This run uses the ASAP7 PDK with modified .lib files. The gates' delay, capacitance and power values were changed, so the results differ from those of the original ASAP7. The other PDK files (.lef, .gds, wire RC) are unchanged.

[src/rtl/floo_axis_vc_receiver_if.sv]
// Signal bundle between the AXI-Stream/credit link layer, the chimney flit inputs
// and the virtual-channel receiver. The slave modport is the receiver side.
interface floo_axis_vc_receiver_if #(
  parameter int unsigned NumChannels     = 2,
  parameter int unsigned FlitDataSize    = 64,
  parameter int unsigned FifoDepth       = 4,
  parameter int unsigned StreamDataBytes = (FlitDataSize + $clog2(NumChannels) + 7) / 8,
  parameter int unsigned ChanIdWidth     = (NumChannels > 1) ? $clog2(NumChannels) : 1,
  parameter int unsigned CntWidth        = $clog2(FifoDepth + 1)
);
  logic                                  axis_tvalid_i;
  logic                                  axis_tready_o;
  logic [StreamDataBytes*8-1:0]          axis_tdata_i;
  logic [NumChannels-1:0]                flit_valid_o;
  logic [NumChannels-1:0]                flit_ready_i;
  logic [NumChannels*FlitDataSize-1:0]   flit_data_o;
  logic                                  credit_valid_o;
  logic                                  credit_ready_i;
  logic [ChanIdWidth-1:0]                credit_chan_o;
  logic [CntWidth-1:0]                   credit_cnt_o;
  logic                                  error_o;

  modport slave (
    input  axis_tvalid_i, axis_tdata_i, flit_ready_i, credit_ready_i,
    output axis_tready_o, flit_valid_o, flit_data_o,
    output credit_valid_o, credit_chan_o, credit_cnt_o, error_o
  );

  modport master (
    output axis_tvalid_i, axis_tdata_i, flit_ready_i, credit_ready_i,
    input  axis_tready_o, flit_valid_o, flit_data_o,
    input  credit_valid_o, credit_chan_o, credit_cnt_o, error_o
  );
endinterface

[src/rtl/floo_axis_vc_receiver.sv]
// Receive endpoint of the credit-based VC AXI-Stream link: demuxes beats into
// per-channel FIFOs and returns freed slots to the transmitter as credit messages.
module floo_axis_vc_receiver #(
  parameter int unsigned NumChannels     = 2,
  parameter int unsigned FlitDataSize    = 64,
  parameter int unsigned FifoDepth       = 4,
  parameter int unsigned StreamDataBytes = (FlitDataSize + $clog2(NumChannels) + 7) / 8
) (
  input  logic                  clk_i,
  input  logic                  rst_ni,
  floo_axis_vc_receiver_if.slave bus
);
  localparam int unsigned ChanIdWidth = (NumChannels > 1) ? $clog2(NumChannels) : 1;
  localparam int unsigned CntWidth    = $clog2(FifoDepth + 1);
  localparam int unsigned PtrWidth    = (FifoDepth > 1) ? $clog2(FifoDepth) : 1;

  logic [FlitDataSize-1:0] r_mem     [NumChannels][FifoDepth];
  logic [PtrWidth-1:0]     r_rd_ptr  [NumChannels];
  logic [PtrWidth-1:0]     r_wr_ptr  [NumChannels];
  logic [CntWidth-1:0]     r_count   [NumChannels];
  logic [CntWidth-1:0]     r_pending [NumChannels];
  logic                    r_cred_valid;
  logic [ChanIdWidth-1:0]  r_cred_chan;
  logic [CntWidth-1:0]     r_cred_cnt;
  logic [ChanIdWidth-1:0]  r_rr_ptr;
  logic                    r_error;

  logic [31:0]             w_chan;
  logic                    w_beat;
  logic                    w_bad;
  logic                    w_overflow;
  logic [NumChannels-1:0]  w_push;
  logic [NumChannels-1:0]  w_pop;
  logic [NumChannels-1:0]  w_nonempty;
  logic                    w_loadable;
  logic                    w_grant_vld;
  logic [ChanIdWidth-1:0]  w_grant;
  logic [31:0]             w_idx;

  function automatic logic [PtrWidth-1:0] ptr_inc(input logic [PtrWidth-1:0] p);
    return (p == PtrWidth'(FifoDepth - 1)) ? {PtrWidth{1'b0}} : p + PtrWidth'(1);
  endfunction

  // A single channel carries no id bits on the stream, so its id is always 0.
  if (NumChannels > 1) begin : g_chan
    assign w_chan = 32'(bus.axis_tdata_i[FlitDataSize +: ChanIdWidth]);
  end else begin : g_chan_single
    assign w_chan = 32'd0;
  end

  assign bus.axis_tready_o = rst_ni;
  assign w_beat     = bus.axis_tvalid_i & rst_ni;
  assign w_bad      = (w_chan >= 32'(NumChannels));
  assign w_loadable = ~r_cred_valid | bus.credit_ready_i;

  // Demux and pop decode; a full FIFO still takes a push when it pops this cycle.
  always_comb begin
    w_push     = {NumChannels{1'b0}};
    w_pop      = {NumChannels{1'b0}};
    w_nonempty = {NumChannels{1'b0}};
    w_overflow = 1'b0;
    for (int c = 0; c < NumChannels; c++) begin
      w_nonempty[c] = (r_count[c] != {CntWidth{1'b0}});
      w_pop[c]      = w_nonempty[c] & bus.flit_ready_i[c];
      if (w_beat && !w_bad && (w_chan == 32'(c))) begin
        if ((r_count[c] != CntWidth'(FifoDepth)) || w_pop[c]) begin
          w_push[c] = 1'b1;
        end else begin
          w_overflow = 1'b1;
        end
      end else begin
        w_push[c] = 1'b0;
      end
    end
  end

  // Round-robin pick among channels with pending credit, starting at r_rr_ptr.
  always_comb begin
    w_grant_vld = 1'b0;
    w_grant     = {ChanIdWidth{1'b0}};
    w_idx       = 32'd0;
    for (int k = 0; k < NumChannels; k++) begin
      w_idx = 32'(r_rr_ptr) + 32'(k);
      w_idx = (w_idx >= 32'(NumChannels)) ? w_idx - 32'(NumChannels) : w_idx;
      if (!w_grant_vld && (r_pending[w_idx[ChanIdWidth-1:0]] != {CntWidth{1'b0}})) begin
        w_grant_vld = 1'b1;
        w_grant     = w_idx[ChanIdWidth-1:0];
      end else begin
        w_grant_vld = w_grant_vld;
      end
    end
  end

  // FIFO storage array, no reset needed.
  always_ff @(posedge clk_i) begin
    for (int c = 0; c < NumChannels; c++) begin
      if (w_push[c]) begin
        r_mem[c][r_wr_ptr[c]] <= bus.axis_tdata_i[FlitDataSize-1:0];
      end
    end
  end

  // FIFO pointers and occupancy.
  always_ff @(posedge clk_i) begin
    if (!rst_ni) begin
      for (int c = 0; c < NumChannels; c++) begin
        r_rd_ptr[c] <= {PtrWidth{1'b0}};
        r_wr_ptr[c] <= {PtrWidth{1'b0}};
        r_count[c]  <= {CntWidth{1'b0}};
      end
    end else begin
      for (int c = 0; c < NumChannels; c++) begin
        if (w_push[c]) r_wr_ptr[c] <= ptr_inc(r_wr_ptr[c]);
        if (w_pop[c])  r_rd_ptr[c] <= ptr_inc(r_rd_ptr[c]);
        r_count[c] <= r_count[c] + CntWidth'(w_push[c]) - CntWidth'(w_pop[c]);
      end
    end
  end

  // Credit accounting and message register; a pop on the granted channel in the
  // load cycle seeds its pending count instead of being lost.
  always_ff @(posedge clk_i) begin
    if (!rst_ni) begin
      for (int c = 0; c < NumChannels; c++) r_pending[c] <= {CntWidth{1'b0}};
      r_cred_valid <= 1'b0;
      r_cred_chan  <= {ChanIdWidth{1'b0}};
      r_cred_cnt   <= {CntWidth{1'b0}};
      r_rr_ptr     <= {ChanIdWidth{1'b0}};
      r_error      <= 1'b0;
    end else begin
      for (int c = 0; c < NumChannels; c++) begin
        r_pending[c] <= r_pending[c] + CntWidth'(w_pop[c]);
      end
      if (w_loadable && w_grant_vld) begin
        r_cred_valid       <= 1'b1;
        r_cred_chan        <= w_grant;
        r_cred_cnt         <= r_pending[w_grant];
        r_pending[w_grant] <= CntWidth'(w_pop[w_grant]);
        r_rr_ptr           <= (w_grant == ChanIdWidth'(NumChannels - 1)) ?
                              {ChanIdWidth{1'b0}} : w_grant + ChanIdWidth'(1);
      end else if (w_loadable) begin
        r_cred_valid <= 1'b0;
      end
      if (w_overflow || (w_beat && w_bad)) r_error <= 1'b1;
    end
  end

  // Head-of-FIFO presentation per channel.
  always_comb begin
    bus.flit_data_o = {(NumChannels*FlitDataSize){1'b0}};
    for (int c = 0; c < NumChannels; c++) begin
      bus.flit_data_o[c*FlitDataSize +: FlitDataSize] = r_mem[c][r_rd_ptr[c]];
    end
  end

  assign bus.flit_valid_o   = w_nonempty;
  assign bus.credit_valid_o = r_cred_valid;
  assign bus.credit_chan_o  = r_cred_chan;
  assign bus.credit_cnt_o   = r_cred_cnt;
  assign bus.error_o        = r_error;
endmodule

[src/flat_wrapper.sv]
// flat-port wrapper written by rule: the top's interface ports become plain ports
module floo_axis_vc_receiver_flat 
#(
  parameter int unsigned NumChannels     = 2,
  parameter int unsigned FlitDataSize    = 64,
  parameter int unsigned FifoDepth       = 4,
  parameter int unsigned StreamDataBytes = (FlitDataSize + $clog2(NumChannels) + 7) / 8
)
  (clk_i, rst_ni, bus_axis_tvalid_i, bus_axis_tdata_i, bus_flit_ready_i, bus_credit_ready_i, bus_axis_tready_o, bus_flit_valid_o, bus_flit_data_o, bus_credit_valid_o, bus_credit_chan_o, bus_credit_cnt_o, bus_error_o);
  floo_axis_vc_receiver_if #(.NumChannels(NumChannels), .FlitDataSize(FlitDataSize), .FifoDepth(FifoDepth), .StreamDataBytes(StreamDataBytes)) bus_i ();
  input  logic clk_i;
  input  logic rst_ni;
  input wire logic [$bits(bus_i.axis_tvalid_i)-1:0] bus_axis_tvalid_i;
  input wire logic [$bits(bus_i.axis_tdata_i)-1:0] bus_axis_tdata_i;
  input wire logic [$bits(bus_i.flit_ready_i)-1:0] bus_flit_ready_i;
  input wire logic [$bits(bus_i.credit_ready_i)-1:0] bus_credit_ready_i;
  output wire logic [$bits(bus_i.axis_tready_o)-1:0] bus_axis_tready_o;
  output wire logic [$bits(bus_i.flit_valid_o)-1:0] bus_flit_valid_o;
  output wire logic [$bits(bus_i.flit_data_o)-1:0] bus_flit_data_o;
  output wire logic [$bits(bus_i.credit_valid_o)-1:0] bus_credit_valid_o;
  output wire logic [$bits(bus_i.credit_chan_o)-1:0] bus_credit_chan_o;
  output wire logic [$bits(bus_i.credit_cnt_o)-1:0] bus_credit_cnt_o;
  output wire logic [$bits(bus_i.error_o)-1:0] bus_error_o;
  assign bus_i.axis_tvalid_i = bus_axis_tvalid_i;
  assign bus_i.axis_tdata_i = bus_axis_tdata_i;
  assign bus_i.flit_ready_i = bus_flit_ready_i;
  assign bus_i.credit_ready_i = bus_credit_ready_i;
  assign bus_axis_tready_o = bus_i.axis_tready_o;
  assign bus_flit_valid_o = bus_i.flit_valid_o;
  assign bus_flit_data_o = bus_i.flit_data_o;
  assign bus_credit_valid_o = bus_i.credit_valid_o;
  assign bus_credit_chan_o = bus_i.credit_chan_o;
  assign bus_credit_cnt_o = bus_i.credit_cnt_o;
  assign bus_error_o = bus_i.error_o;
  floo_axis_vc_receiver #(.NumChannels(NumChannels), .FlitDataSize(FlitDataSize), .FifoDepth(FifoDepth), .StreamDataBytes(StreamDataBytes)) u_core (.clk_i(clk_i), .rst_ni(rst_ni), .bus(bus_i));
endmodule
[config.mk]
export PLATFORM = asap7
export DESIGN_NAME = floo_axis_vc_receiver_flat
export DESIGN_NICKNAME = d
export VERILOG_FILES = /design/src/rtl/floo_axis_vc_receiver_if.sv /design/src/rtl/floo_axis_vc_receiver.sv /design/src/flat_wrapper.sv
export SDC_FILE = /design/constraint.sdc
export NUM_CORES = 1
export LEC_CHECK = 0
export BUFFER_PORTS_ARGS = -buffer_cell BUFx2_ASAP7_75t_R
export CAP_MARGIN = 20
export CORE_MARGIN = 1.5
export CORE_UTILIZATION = 38
export CORNER = TC
export DETAILED_ROUTE_END_ITERATION = 6
export GPL_ROUTABILITY_DRIVEN = 0
export HOLD_SLACK_MARGIN = 8.0
export PLACE_DENSITY = 0.6
export SETUP_SLACK_MARGIN = 40.0
export SYNTH_ARGS = -nofsm -noshare
export SYNTH_HDL_FRONTEND = slang
export SYNTH_SLANG_ARGS = --single-unit
export TC_NLDM_LIB_FILES = /design/modified/asap7sc7p5t_AO_RVT_TT_nldm_211120.lib /design/modified/asap7sc7p5t_INVBUF_RVT_TT_nldm_220122.lib /design/modified/asap7sc7p5t_OA_RVT_TT_nldm_211120.lib /design/modified/asap7sc7p5t_SIMPLE_RVT_TT_nldm_211120.lib /design/modified/asap7sc7p5t_SEQ_RVT_TT_nldm_220123.lib
[constraint.sdc]
# times in ps, capacitances in fF
create_clock -name clk_i -period 500 [get_ports clk_i]
set_input_delay 25 -clock clk_i [delete_from_list [all_inputs] [get_ports clk_i]]
set_output_delay 25 -clock clk_i [all_outputs]
set_load 2 [all_outputs]
[asap7_excerpts/config.mk]
# Some lines of asap7/config.mk
# The design's config.mk overrides what is set with ?=.
export DONT_USE_CELLS          = *x1p*_ASAP7* *xp*_ASAP7*
export DONT_USE_CELLS          += SDF* ICG*
export IO_PLACER_H             ?= M4
export IO_PLACER_V             ?= M5
export MIN_ROUTING_LAYER       ?= M2
export MIN_CLK_ROUTING_LAYER   ?= M4
export MAX_ROUTING_LAYER       ?= M7
[asap7_excerpts/tech.lef]
# Some lines of asap7/lef/asap7_tech_1x_201209.lef
LAYER M1
  TYPE ROUTING ;
  DIRECTION VERTICAL ;
  PITCH 0.036 ;
  WIDTH 0.018 ;
END M1
LAYER M2
  TYPE ROUTING ;
  DIRECTION HORIZONTAL ;
  WIDTH 0.018 ;
  PITCH 0.045 0.036 ;
END M2
LAYER M3
  TYPE ROUTING ;
  DIRECTION VERTICAL ;
  PITCH 0.036 ;
  WIDTH 0.018 ;
END M3
LAYER M4
  TYPE ROUTING ;
  DIRECTION HORIZONTAL ;
  PITCH 0.048 ;
  WIDTH 0.024 ;
END M4
LAYER M5
  TYPE ROUTING ;
  DIRECTION VERTICAL ;
  PITCH 0.048 ;
  WIDTH 0.024 ;
END M5
LAYER M6
  TYPE ROUTING ;
  DIRECTION HORIZONTAL ;
  PITCH 0.064 ;
  WIDTH 0.032 ;
END M6
LAYER M7
  TYPE ROUTING ;
  DIRECTION VERTICAL ;
  PITCH 0.064 ;
  WIDTH 0.032 ;
  TYPE ROUTING ;
  DIRECTION VERTICAL ;
END M7
# Some lines of asap7/lef/asap7sc7p5t_28_R_1x_220121a.lef
SITE asap7sc7p5t
  CLASS CORE ;
  SIZE 0.054 BY 0.270 ;
END asap7sc7p5t
[asap7_excerpts/setRC.tcl]
# Some lines of asap7/setRC.tcl
# kohm/um and fF/um, for estimates until the routed wires are extracted.
set_layer_rc -layer M2 -resistance 4.62311E-02 -capacitance 1.84542E-01
set_layer_rc -layer M3 -resistance 3.63251E-02 -capacitance 1.53955E-01
set_layer_rc -layer M4 -resistance 2.03083E-02 -capacitance 1.89434E-01
set_layer_rc -layer M5 -resistance 1.93005E-02 -capacitance 1.71593E-01
set_layer_rc -layer M6 -resistance 1.18619E-02 -capacitance 1.76146E-01
set_layer_rc -layer M7 -resistance 1.25311E-02 -capacitance 1.47030E-01
set_wire_rc -signal -resistance 3.23151E-02 -capacitance 1.73323E-01
set_wire_rc -clock -resistance 5.13971E-02 -capacitance 1.44549E-01
[asap7_excerpts/modified/cells.lib]
/* modified .lib (not the original values) */
/* Excerpt of the modified library that the flow read. It holds, for a selection of cell families,
   the type with the most total area after synthesis. Some cells of the worst setup path after
   layout are included. Some of that path's arcs have their delay table, with only the index points
   near the path's slews and loads. Where several tables fit an arc's edges, the slowest sets its
   delay; tables that set no delay on this path are left out. Further tables are examples, with
   their first few index points only. All files have the units and conditions of the first. Other
   cells, attributes and tables are omitted. */
/* /design/modified/asap7sc7p5t_AO_RVT_TT_nldm_211120.lib (modified) */
library (asap7sc7p5t_AO_RVT_TT_nldm_211120) {
  delay_model : table_lookup;
  capacitive_load_unit (1,ff);
  leakage_power_unit : "1pW";
  time_unit : "1ps";
  voltage_unit : "1V";
  input_threshold_pct_fall : 50;
  input_threshold_pct_rise : 50;
  nom_voltage : 0.7;
  output_threshold_pct_fall : 50;
  output_threshold_pct_rise : 50;
  slew_lower_threshold_pct_fall : 10;
  slew_lower_threshold_pct_rise : 10;
  slew_upper_threshold_pct_fall : 90;
  slew_upper_threshold_pct_rise : 90;
  lu_table_template (delay_template_7x7_x1) {
    variable_1 : input_net_transition;
    variable_2 : total_output_net_capacitance;
  }
  power_lut_template (power_template_7x7_x1) {
    variable_1 : input_transition_time;
    variable_2 : total_output_net_capacitance;
  }
  cell (AO21x1_ASAP7_75t_R) {
    area : 0.08748;
    pin (Y) {
      direction : output;
      function : "(A1 * A2) + (B)";
      timing () {
        related_pin : "A2";
        timing_sense : positive_unate;
        timing_type : combinational;
        cell_rise (delay_template_7x7_x1) {
          index_1 ("10, 20");
          index_2 ("1.44, 2.88");
          values ( \
            "24.0024, 30.6697", \
            "27.2013, 33.8974" \
          );
        }
      }
      timing () {
        related_pin : "B";
        timing_sense : positive_unate;
        timing_type : combinational;
        when : "(!A1 * A2)";
        cell_rise (delay_template_7x7_x1) {
          index_1 ("20, 40, 80");
          index_2 ("0.72, 1.44");
          values ( \
            "20.5161, 23.9572", \
            "25.1189, 28.6146", \
            "31.3693, 34.9519" \
          );
        }
      }
    }
    pin (A1) {
      direction : input;
      capacitance : 0.489302;
      rise_capacitance : 0.489302;
      fall_capacitance : 0.481782;
    }
    pin (A2) {
      direction : input;
      capacitance : 0.501618;
      rise_capacitance : 0.501618;
      fall_capacitance : 0.501257;
    }
    pin (B) {
      direction : input;
      capacitance : 0.502249;
      rise_capacitance : 0.496769;
      fall_capacitance : 0.502249;
    }
  }
  cell (AO21x2_ASAP7_75t_R) {
    area : 0.10206;
    leakage_power () {
      value : 249.169;
    }
    pin (Y) {
      direction : output;
      function : "(A1 * A2) + (B)";
      internal_power () {
        related_pin : "B";
        when : "(!A1 * !A2)";
        rise_power (power_template_7x7_x1) {
          index_1 ("5, 10, 20");
          index_2 ("1.44, 2.88");
          values ( \
            "0.239976, 0.251922", \
            "0.234858, 0.246245", \
            "0.226391, 0.23411" \
          );
        }
      }
    }
    pin (A1) {
      direction : input;
      capacitance : 0.489578;
      rise_capacitance : 0.489578;
      fall_capacitance : 0.482914;
    }
    pin (A2) {
      direction : input;
      capacitance : 0.503184;
      rise_capacitance : 0.503184;
      fall_capacitance : 0.50283;
    }
    pin (B) {
      direction : input;
      capacitance : 0.503752;
      rise_capacitance : 0.497381;
      fall_capacitance : 0.503752;
    }
  }
}
/* /design/modified/asap7sc7p5t_INVBUF_RVT_TT_nldm_220122.lib (modified) */
library (asap7sc7p5t_INVBUF_RVT_TT_nldm_211120) {
  lu_table_template (delay_template_7x7_x1) {
    variable_1 : input_net_transition;
    variable_2 : total_output_net_capacitance;
  }
  cell (BUFx12f_ASAP7_75t_R) {
    area : 0.26244;
    leakage_power () {
      value : 916.77;
    }
    pin (Y) {
      direction : output;
      function : "A";
      timing () {
        related_pin : "A";
        timing_sense : positive_unate;
        timing_type : combinational;
        cell_fall (delay_template_7x7_x1) {
          index_1 ("20, 40, 80, 160");
          index_2 ("11.52, 23.04");
          values ( \
            "33.8128, 39.3535", \
            "42.3351, 48.029", \
            "54.1343, 60.0842", \
            "70.2473, 76.7546" \
          );
        }
      }
    }
    pin (A) {
      direction : input;
      capacitance : 2.22574;
      rise_capacitance : 2.22574;
      fall_capacitance : 2.22434;
    }
  }
  cell (BUFx2_ASAP7_75t_R) {
    area : 0.0729;
    pin (Y) {
      direction : output;
      function : "A";
      timing () {
        related_pin : "A";
        timing_sense : positive_unate;
        timing_type : combinational;
        cell_rise (delay_template_7x7_x1) {
          index_1 ("20, 40");
          index_2 ("1.44, 2.88, 5.76");
          values ( \
            "31.3129, 35.9761, 44.4645", \
            "38.957, 43.7664, 52.3433" \
          );
        }
      }
    }
    pin (A) {
      direction : input;
      capacitance : 0.507565;
      rise_capacitance : 0.507565;
      fall_capacitance : 0.507518;
    }
  }
  cell (INVx1_ASAP7_75t_R) {
    area : 0.04374;
    leakage_power () {
      value : 116.642;
    }
    pin (Y) {
      direction : output;
      function : "!A";
      timing () {
        related_pin : "A";
        timing_sense : negative_unate;
        timing_type : combinational;
        cell_rise (delay_template_7x7_x1) {
          index_1 ("5, 10, 20");
          index_2 ("0.72, 1.44");
          values ( \
            "9.67001, 13.7777", \
            "12.1791, 16.2623", \
            "16.2305, 21.376" \
          );
        }
      }
    }
    pin (A) {
      direction : input;
      capacitance : 0.644725;
      rise_capacitance : 0.644725;
      fall_capacitance : 0.644433;
    }
  }
}
/* /design/modified/asap7sc7p5t_OA_RVT_TT_nldm_211120.lib (modified) */
library (asap7sc7p5t_OA_RVT_TT_nldm_211120) {
  lu_table_template (delay_template_7x7_x1) {
    variable_1 : input_net_transition;
    variable_2 : total_output_net_capacitance;
  }
  cell (OA211x2_ASAP7_75t_R) {
    area : 0.11664;
    leakage_power () {
      value : 362.841;
    }
    pin (Y) {
      direction : output;
      function : "(A1 * B * C) + (A2 * B * C)";
      timing () {
        related_pin : "A1";
        timing_sense : positive_unate;
        timing_type : combinational;
        cell_rise (delay_template_7x7_x1) {
          index_1 ("5, 10");
          index_2 ("1.44, 2.88, 5.76");
          values ( \
            "23.1838, 26.8734, 33.0335", \
            "24.4255, 28.1197, 34.2726" \
          );
        }
      }
    }
    pin (A1) {
      direction : input;
      capacitance : 0.488092;
      rise_capacitance : 0.483123;
      fall_capacitance : 0.488092;
    }
    pin (A2) {
      direction : input;
      capacitance : 0.516908;
      rise_capacitance : 0.516651;
      fall_capacitance : 0.516908;
    }
    pin (B) {
      direction : input;
      capacitance : 0.393812;
      rise_capacitance : 0.393812;
      fall_capacitance : 0.387549;
    }
    pin (C) {
      direction : input;
      capacitance : 0.404454;
      rise_capacitance : 0.404454;
      fall_capacitance : 0.395856;
    }
  }
}
/* /design/modified/asap7sc7p5t_SIMPLE_RVT_TT_nldm_211120.lib (modified) */
library (asap7sc7p5t_SIMPLE_RVT_TT_nldm_211120) {
  lu_table_template (delay_template_7x7_x1) {
    variable_1 : input_net_transition;
    variable_2 : total_output_net_capacitance;
  }
  power_lut_template (power_template_7x7_x1) {
    variable_1 : input_transition_time;
    variable_2 : total_output_net_capacitance;
  }
  cell (AND2x2_ASAP7_75t_R) {
    area : 0.08748;
    leakage_power () {
      value : 280.1;
    }
    pin (Y) {
      direction : output;
      function : "(A * B)";
      timing () {
        related_pin : "A";
        timing_sense : positive_unate;
        timing_type : combinational;
        cell_rise (delay_template_7x7_x1) {
          index_1 ("5, 10");
          index_2 ("1.44, 2.88");
          values ( \
            "31.9832, 37.8809", \
            "33.9769, 39.8568" \
          );
        }
      }
    }
    pin (A) {
      direction : input;
      capacitance : 0.526825;
      rise_capacitance : 0.526825;
      fall_capacitance : 0.512412;
    }
    pin (B) {
      direction : input;
      capacitance : 0.573691;
      rise_capacitance : 0.573367;
      fall_capacitance : 0.573691;
    }
  }
  cell (FAx1_ASAP7_75t_R) {
    area : 0.20412;
    leakage_power () {
      value : 314.04;
    }
    pin (CON) {
      direction : output;
      function : "(!A * !B) + (!A * !CI) + (!B * !CI)";
      timing () {
        related_pin : "A";
        timing_sense : negative_unate;
        timing_type : combinational;
        cell_rise (delay_template_7x7_x1) {
          index_1 ("5, 10, 20");
          index_2 ("0.72, 1.44");
          values ( \
            "24.0923, 31.1597", \
            "26.0991, 33.234", \
            "29.6901, 36.816" \
          );
        }
      }
    }
    pin (SN) {
      direction : output;
      function : "(A * B * !CI) + (A * !B * CI) + (!A * B * CI) + (!A * !B * !CI)";
    }
    pin (A) {
      direction : input;
      capacitance : 2.0462;
      rise_capacitance : 2.04208;
      fall_capacitance : 2.0462;
    }
    pin (B) {
      direction : input;
      capacitance : 2.23632;
      rise_capacitance : 2.23536;
      fall_capacitance : 2.23632;
    }
    pin (CI) {
      direction : input;
      capacitance : 1.6738;
      rise_capacitance : 1.67138;
      fall_capacitance : 1.6738;
    }
  }
  cell (NAND2x1_ASAP7_75t_R) {
    area : 0.08748;
    leakage_power () {
      value : 145.977;
    }
    pin (Y) {
      direction : output;
      function : "(!A) + (!B)";
      timing () {
        related_pin : "A";
        timing_sense : negative_unate;
        timing_type : combinational;
        cell_rise (delay_template_7x7_x1) {
          index_1 ("5, 10");
          index_2 ("0.72, 1.44");
          values ( \
            "10.9997, 14.1418", \
            "12.818, 16.0632" \
          );
        }
      }
    }
    pin (A) {
      direction : input;
      capacitance : 0.891165;
      rise_capacitance : 0.891165;
      fall_capacitance : 0.858574;
    }
    pin (B) {
      direction : input;
      capacitance : 0.891298;
      rise_capacitance : 0.889959;
      fall_capacitance : 0.891298;
    }
  }
  cell (NOR2x1_ASAP7_75t_R) {
    area : 0.08748;
    leakage_power () {
      value : 113.247;
    }
    pin (Y) {
      direction : output;
      function : "(!A * !B)";
      timing () {
        related_pin : "B";
        timing_sense : negative_unate;
        timing_type : combinational;
        cell_rise (delay_template_7x7_x1) {
          index_1 ("10, 20, 40, 80");
          index_2 ("0.72, 1.44, 2.88");
          values ( \
            "14.8616, 19.476, 28.1098", \
            "18.7852, 24.2126, 33.0832", \
            "23.9837, 31.2333, 42.6267", \
            "30.4475, 40.3277, 55.5402" \
          );
        }
      }
      internal_power () {
        related_pin : "B";
        rise_power (power_template_7x7_x1) {
          index_1 ("5, 10");
          index_2 ("0.72, 1.44, 2.88");
          values ( \
            "0.275978, 0.281387, 0.285273", \
            "0.267228, 0.275551, 0.27786" \
          );
        }
      }
    }
    pin (A) {
      direction : input;
      capacitance : 0.89121;
      rise_capacitance : 0.857731;
      fall_capacitance : 0.89121;
    }
    pin (B) {
      direction : input;
      capacitance : 0.90529;
      rise_capacitance : 0.90529;
      fall_capacitance : 0.903092;
    }
  }
  cell (OR3x1_ASAP7_75t_R) {
    area : 0.08748;
    leakage_power () {
      value : 162.998;
    }
    pin (Y) {
      direction : output;
      function : "(A) + (B) + (C)";
      timing () {
        related_pin : "A";
        timing_sense : positive_unate;
        timing_type : combinational;
        cell_rise (delay_template_7x7_x1) {
          index_1 ("5, 10");
          index_2 ("0.72, 1.44");
          values ( \
            "12.7725, 15.7104", \
            "14.3812, 17.3135" \
          );
        }
      }
    }
    pin (A) {
      direction : input;
      capacitance : 0.715726;
      rise_capacitance : 0.715726;
      fall_capacitance : 0.713189;
    }
    pin (B) {
      direction : input;
      capacitance : 0.669205;
      rise_capacitance : 0.655509;
      fall_capacitance : 0.669205;
    }
    pin (C) {
      direction : input;
      capacitance : 0.669551;
      rise_capacitance : 0.654577;
      fall_capacitance : 0.669551;
    }
  }
  cell (XNOR2x2_ASAP7_75t_R) {
    area : 0.16038;
    leakage_power () {
      value : 293.306;
    }
    pin (Y) {
      direction : output;
      function : "(A * B) + (!A * !B)";
      timing () {
        related_pin : "A";
        timing_sense : positive_unate;
        timing_type : combinational;
        when : "B";
        cell_rise (delay_template_7x7_x1) {
          index_1 ("5, 10");
          index_2 ("1.44, 2.88");
          values ( \
            "31.5052, 36.8221", \
            "33.1663, 38.4826" \
          );
        }
      }
    }
    pin (A) {
      direction : input;
      capacitance : 0.81703;
      rise_capacitance : 0.81345;
      fall_capacitance : 0.81703;
    }
    pin (B) {
      direction : input;
      capacitance : 0.789892;
      rise_capacitance : 0.789892;
      fall_capacitance : 0.702047;
    }
  }
}
/* /design/modified/asap7sc7p5t_SEQ_RVT_TT_nldm_220123.lib (modified) */
library (asap7sc7p5t_SEQ_RVT_TT_nldm_220123) {
  lu_table_template (delay_template_7x7) {
    variable_1 : input_net_transition;
    variable_2 : total_output_net_capacitance;
  }
  power_lut_template (passive_power_template_7x1) {
    variable_1 : input_transition_time;
  }
  cell (DFFHQNx1_ASAP7_75t_R) {
    area : 0.2916;
    leakage_power () {
      value : 402.04;
    }
    pin (QN) {
      direction : output;
      function : "IQN";
    }
    pin (CLK) {
      direction : input;
      capacitance : 0.602915;
      rise_capacitance : 0.602573;
      fall_capacitance : 0.602915;
      internal_power () {
        when : "(!D * !QN)";
        fall_power (passive_power_template_7x1) {
          index_1 ("5, 10, 20");
          values ( \
            "0.763203, 0.758639, 0.750793" \
          );
        }
      }
    }
    pin (D) {
      direction : input;
      capacitance : 0.709704;
      rise_capacitance : 0.709704;
      fall_capacitance : 0.705747;
    }
    ff (IQN,IQNN) {
      clocked_on : "CLK";
      next_state : "!D";
    }
  }
  cell (DFFHQNx3_ASAP7_75t_R) {
    area : 0.32076;
    pin (QN) {
      direction : output;
      function : "IQN";
      timing () {
        related_pin : "CLK";
        timing_sense : non_unate;
        timing_type : rising_edge;
        cell_fall (delay_template_7x7) {
          index_1 ("20, 40");
          index_2 ("2.88, 5.76, 11.52");
          values ( \
            "92.2892, 101.903, 116.404", \
            "99.2331, 108.846, 123.341" \
          );
        }
      }
    }
    pin (CLK) {
      direction : input;
      capacitance : 0.603583;
      rise_capacitance : 0.603583;
      fall_capacitance : 0.60324;
    }
    pin (D) {
      direction : input;
      capacitance : 0.709524;
      rise_capacitance : 0.709524;
      fall_capacitance : 0.706087;
    }
    ff (IQN,IQNN) {
      clocked_on : "CLK";
      next_state : "!D";
    }
  }
}
Results with the modified .lib:
* Use of the excerpt's cells after synthesis
Instances and area:
- DFFHQNx1 | number 540, area 157.464 um^2
- NOR2x1 | number 582, area 50.913 um^2
- AO21x2 | number 363, area 37.048 um^2
- AO21x1 | number 414, area 36.217 um^2
- OA211x2 | number 132, area 15.396 um^2
- NAND2x1 | number 143, area 12.510 um^2
- INVx1 | number 280, area 12.247 um^2
- BUFx12f | number 40, area 10.498 um^2
- BUFx2 | number 107, area 7.800 um^2
- AND2x2 | number 74, area 6.474 um^2
- XNOR2x2 | number 9, area 1.443 um^2
- OR3x1 | number 13, area 1.137 um^2
- FAx1 | number 2, area 0.408 um^2
- types not in the excerpt (19) | number 123, area 13.822 um^2
- total | number 2822, area 363.377 um^2

* Slew, load and delay along the final worst setup path
Extracted parasitics: loads include the wires, and delays are computed at the effective capacitance, not at the whole load.
Start of the path: path kind flip-flop to output port, clock arrival at the launching flip-flop 136.6 ps
Arc by arc:
- DFFHQNx3 | pins CLK -> QN, edges rise -> fall, input wire delay 0.0 ps, slew at the input 23.4 ps, load 7.72 fF, cell delay 107.7 ps
- BUFx12f | pins A -> Y, edges fall -> fall, input wire delay 0.5 ps, slew at the input 55.8 ps, load 19.51 fF, cell delay 47.9 ps
- BUFx12f | pins A -> Y, edges fall -> fall, input wire delay 6.1 ps, slew at the input 35.3 ps, load 22.93 fF, cell delay 44.3 ps
- NOR2x1 | pins B -> Y, edges fall -> rise, input wire delay 3.2 ps, slew at the input 31.6 ps, load 0.57 fF, cell delay 20.4 ps
- AO21x1 | pins B -> Y, edges rise -> rise, input wire delay 0.0 ps, slew at the input 23.6 ps, load 0.57 fF, cell delay 20.6 ps
- AO21x1 | pins A2 -> Y, edges rise -> rise, input wire delay 0.0 ps, slew at the input 11.3 ps, load 1.77 fF, cell delay 25.8 ps
- BUFx2 | pins A -> Y, edges rise -> rise, input wire delay 0.4 ps, slew at the input 23.7 ps, load 2.32 fF, cell delay 35.5 ps
At the end point: data arrival time 449.3 ps, required time 475.0 ps, setup slack 25.7 ps

Results with the modified .lib:
==> results by group <==
Setup path
  – Crit path largest cell delay: 108 ps
  – CP bufs+invs: 3
  – Worst-path cell chain: BUFx12f, BUFx12f, NOR2x1, AO21x1, AO21x1, BUFx2
  – Startpoint types: flip-flop
  – Crit path DAT: 449 ps
  – Cell family with most CP delay: buffers and inverters
  – Crit Path Class: flip-flop to output pin
  – Worst Path Required: around 480 ps
  – CP Max Fanout: 28
  – Worst Setup End Kind: output pin
  – Critical-path top delay cell: DFFHQNx3

Synth
  – Gate count of the mapped netlist: 2822
  – Avg Inst Size Synth: 0.129 um^2
  – Synth Register Bits: 540
  – Register area share after synthesis: 43.3%
  – Synth warnings: 1
  – Post-synth net total: approximately 2900
  – Mapped cell area: 363 um^2
  – Synth cell types: 32

Route
  – M4 WL: 663 um
  – Via count: 25200
  – # DRC: 0
  – Wire length on M3: 3920 um
  – Initial DRT Pass Iterations: 4
  – Vias per cell: 6.98
  – Wirelength per Cell: 2.29 um
  – Aggregate routed wire length: 8260 um
  – DRT M2 WL: roughly 3500 um
  – Detailed Route Iter0 Violations: 509
  – Post-detailed-route count of antenna-violating nets: 0

STA
  – Endpoints failing setup: 0
  – RSZ-0062 raised after global routing: true
  – Slew margin rel.: 35.5%
  – Tcrit/Tclk final: 94.9%
  – Setup TNS: 0 ps
  – Max Slew Vio Count: 0
  – Max Clk Rate: 2110 MHz
  – Fin. Hold Viols: 0
  – Fin crit period: 474 ps
  – Worst slew pin tran: a little over 200 ps
  – Final Skew: 12.7 ps

Flow run
  – Max_cap viols: 0

Layout
  – Share of layout cells above drive strength 1: 40.0%
  – Post-layout nets: ~3400
  – Area growth syn-to-layout: 15.2%
  – Ant. Diodes: 0
  – Layout Cells excl Fill: 3603

Clock tree
  – CTS Buf Count: 36
  – Latest clock arrival within the worst-skew pair: 138 ps
  – CTS tree: built
  – Reg clk slew, reported paths: 26 ps
  – Clk root buf: BUFx8
  – H-tree Lvls: 2
  – Number of clock sinks: between 500 and 600
  – Max clock buf depth: 3

GRT
  – Global-route wire length before repair: 12500 um
  – GRT overflow: 0
  – Vias in the first global route: between 20000 and 25000
  – GRT Util Overall: 8.29%
  – Largest net degree at the start of global routing: 67

Floorplanning
  – Core box area: between 900 and 1000 um^2
  – Die Y: 33.9 um
  – Number of core rows: 114
  – Starting Density: 38.2%
  – I/O Pins: 215
  – Chip width: 33.9 um
  – DIE AREA: 1150 um^2

Placement
  – Hpwl dp: 4950 um
  – DP Cell Count: 3170
  – IO buf count: 207

Power
  – P_leak: 609 nW
  – Worst VDD drop: 4.07 mV
  – Cell area power density: 15500 nW/um^2

Worst hold path
  – Tightest Hold Check Type: input port to flip-flop

Outcome
  – Status: finished clean
## area by class of cell
type | count | area, um^2
Sequential cell | 540 | 158
Timing Repair Buffer | 636 | 55.9
Clock inverter | 18 | 1.97
Fill cell | 4559 | 532
Clock buffer | 46 | 12.2
Multi-Input combinational cell | 1797 | 170
Tap cell | 286 | 8.34
Inverter | 280 | 12.6
## cells by family (layout without fill, tap and decap cells)
logic type,after synthesis,after routing,synth area share [%]
AO/OA/AOI/OAI,932,932,25.2
XOR/XNOR,11,11,0.485
adder cells (fa/ha/maj),2,2,0.112
buffers and inverters,486,980,10.2
flip-flops,540,540,43.3
AND/OR/NAND/NOR,851,852,20.7
## Yosys cell counts
| cell | n | share of area, % |
|---|---|---|
| AND2x2 | 74 | 1.8 |
| AND3x1 | 15 | 0.36 |
| AND3x2 | 4 | 0.11 |
| AND3x4 | 2 | 0.11 |
| AND4x1 | 4 | 0.11 |
| AND5x1 | 1 | 0.032 |
| AO21x1 | 414 | 10 |
| AO21x2 | 363 | 10 |
| AO221x1 | 3 | 0.12 |
| AOI211x1 | 1 | 0.048 |
| AOI21x1 | 5 | 0.16 |
| AOI22x1 | 1 | 0.040 |
| BUFx12f | 40 | 2.9 |
| BUFx2 | 107 | 2.1 |
| BUFx3 | 34 | 0.82 |
| BUFx4f | 4 | 0.13 |
| BUFx6f | 21 | 0.84 |
| DFFHQNx1 | 540 | 43 |
| FAx1 | 2 | 0.11 |
| INVx1 | 280 | 3.4 |
| NAND2x1 | 143 | 3.4 |
| NAND3x1 | 5 | 0.22 |
| NOR2x1 | 582 | 14 |
| NOR3x1 | 1 | 0.044 |
| OA211x2 | 132 | 4.2 |
| OA21x2 | 7 | 0.20 |
| OAI21x1 | 6 | 0.19 |
| OR2x2 | 6 | 0.14 |
| OR3x1 | 13 | 0.31 |
| OR4x1 | 1 | 0.028 |
| XNOR2x2 | 9 | 0.40 |
| XOR2x2 | 2 | 0.088 |
## path summary, 6_finish.rpt
path,from,to,slack (ps),depth (start not counted)
setup / recovery,u_core.r_rd_ptr[0][3]$_SDFFCE_PP0P_,bus_flit_data_o[96],26,6
hold / removal,bus_axis_tdata_i[34],u_core.r_mem[0][34]$_DFFE_PP_,18,5
setup reg to reg,u_core.r_count[0][0]$_SDFF_PN0_,u_core.r_mem[0][210]$_DFFE_PP_,52,6
hold reg to reg,u_core.r_mem[0][318]$_DFFE_PP_,u_core.r_mem[0][318]$_DFFE_PP_,79,2
## worst reg2reg max path, stage by stage, from the launching register on
cell and delay (ps):
DFFHQNx1 88, NAND2x1 32, OA211x2 43, AND3x2 65, BUFx3 83, NOR2x1 84
AO21x2 39
## metal layers
metal | global-route usage, % | up-vias
M7 | 0 | -
M6 | 0 | 0
M5 | 1.32 | 2
M4 | 1.83 | 181
M3 | 16.9 | 1110
M2 | 20.1 | 13800
M1 | - | 10100
## report_power, final
group	total (mW)	internal (mW)	switching (mW)	leakage, nW
Sequential	2.87	2.57	0.292	212
Combinational	2.51	1.56	0.955	372
Clock	1.13	0.582	0.547	25.2
Total	6.51	4.71	1.79	609
## metrics by stage
stage / cell area [um^2] / setup slack (ps) / hold WS (ps) / util [%] / power (mW)
final: 419 / 25.7 / 18.2 / 44.0 / 6.51
after global routing: 419 / 3.41 / 8.89 / 44.0 / 6.70
after CTS: 414 / 19.9 / 8.13 / 43.5 / 6.48
after detailed placement: 369 / 64.2 / 67.2 / 38.8 / 5.21
after global placement: 369 / 68.5 / 65.1 / 38.8 / 5.19
after floorplan: 363 / 79.0 / 34.2 / - / 4.74
## cells in the final DEF (no fill, tap or decap), drive strengths merged, types with 3 or more instances in the layout
master	instances
INV	295
OR3	13
AOI21	5
AO221	3
CKINVDC	3
AND3	22
NOR2	582
OA211	132
OAI21	6
DFFHQN	540
NAND3	5
AND2	74
OA21	7
XNOR2	9
BUF	682
AO21	777
OR2	6
AND4	4
NAND2	143
## sequential cells by signal, summed over array words and instances, names as in the netlist, named ones only
signal and cells:
u_core.r_wr_ptr 4, u_core.bus.credit_chan_o 1, u_core.r_rd_ptr 4, u_core.r_count 6, u_core.bus.credit_cnt_o 3, u_core.bus.error_o 1, u_core.bus.credit_valid_o 1, u_core.r_pending 6
u_core.r_mem 512, u_core.r_rr_ptr 1
## timing repair
action | in CTS | in global routing
hold buffers | 341 | 0
resized for setup | 81 | 80
endpoints found under the setup margin | 128 | 146
setup buffers | 10 | 2
cloned | 7 | 9
pin swaps | 1 | 3
endpoints found under the hold margin | 540 | 0
(Power assumes the default switching activity.)
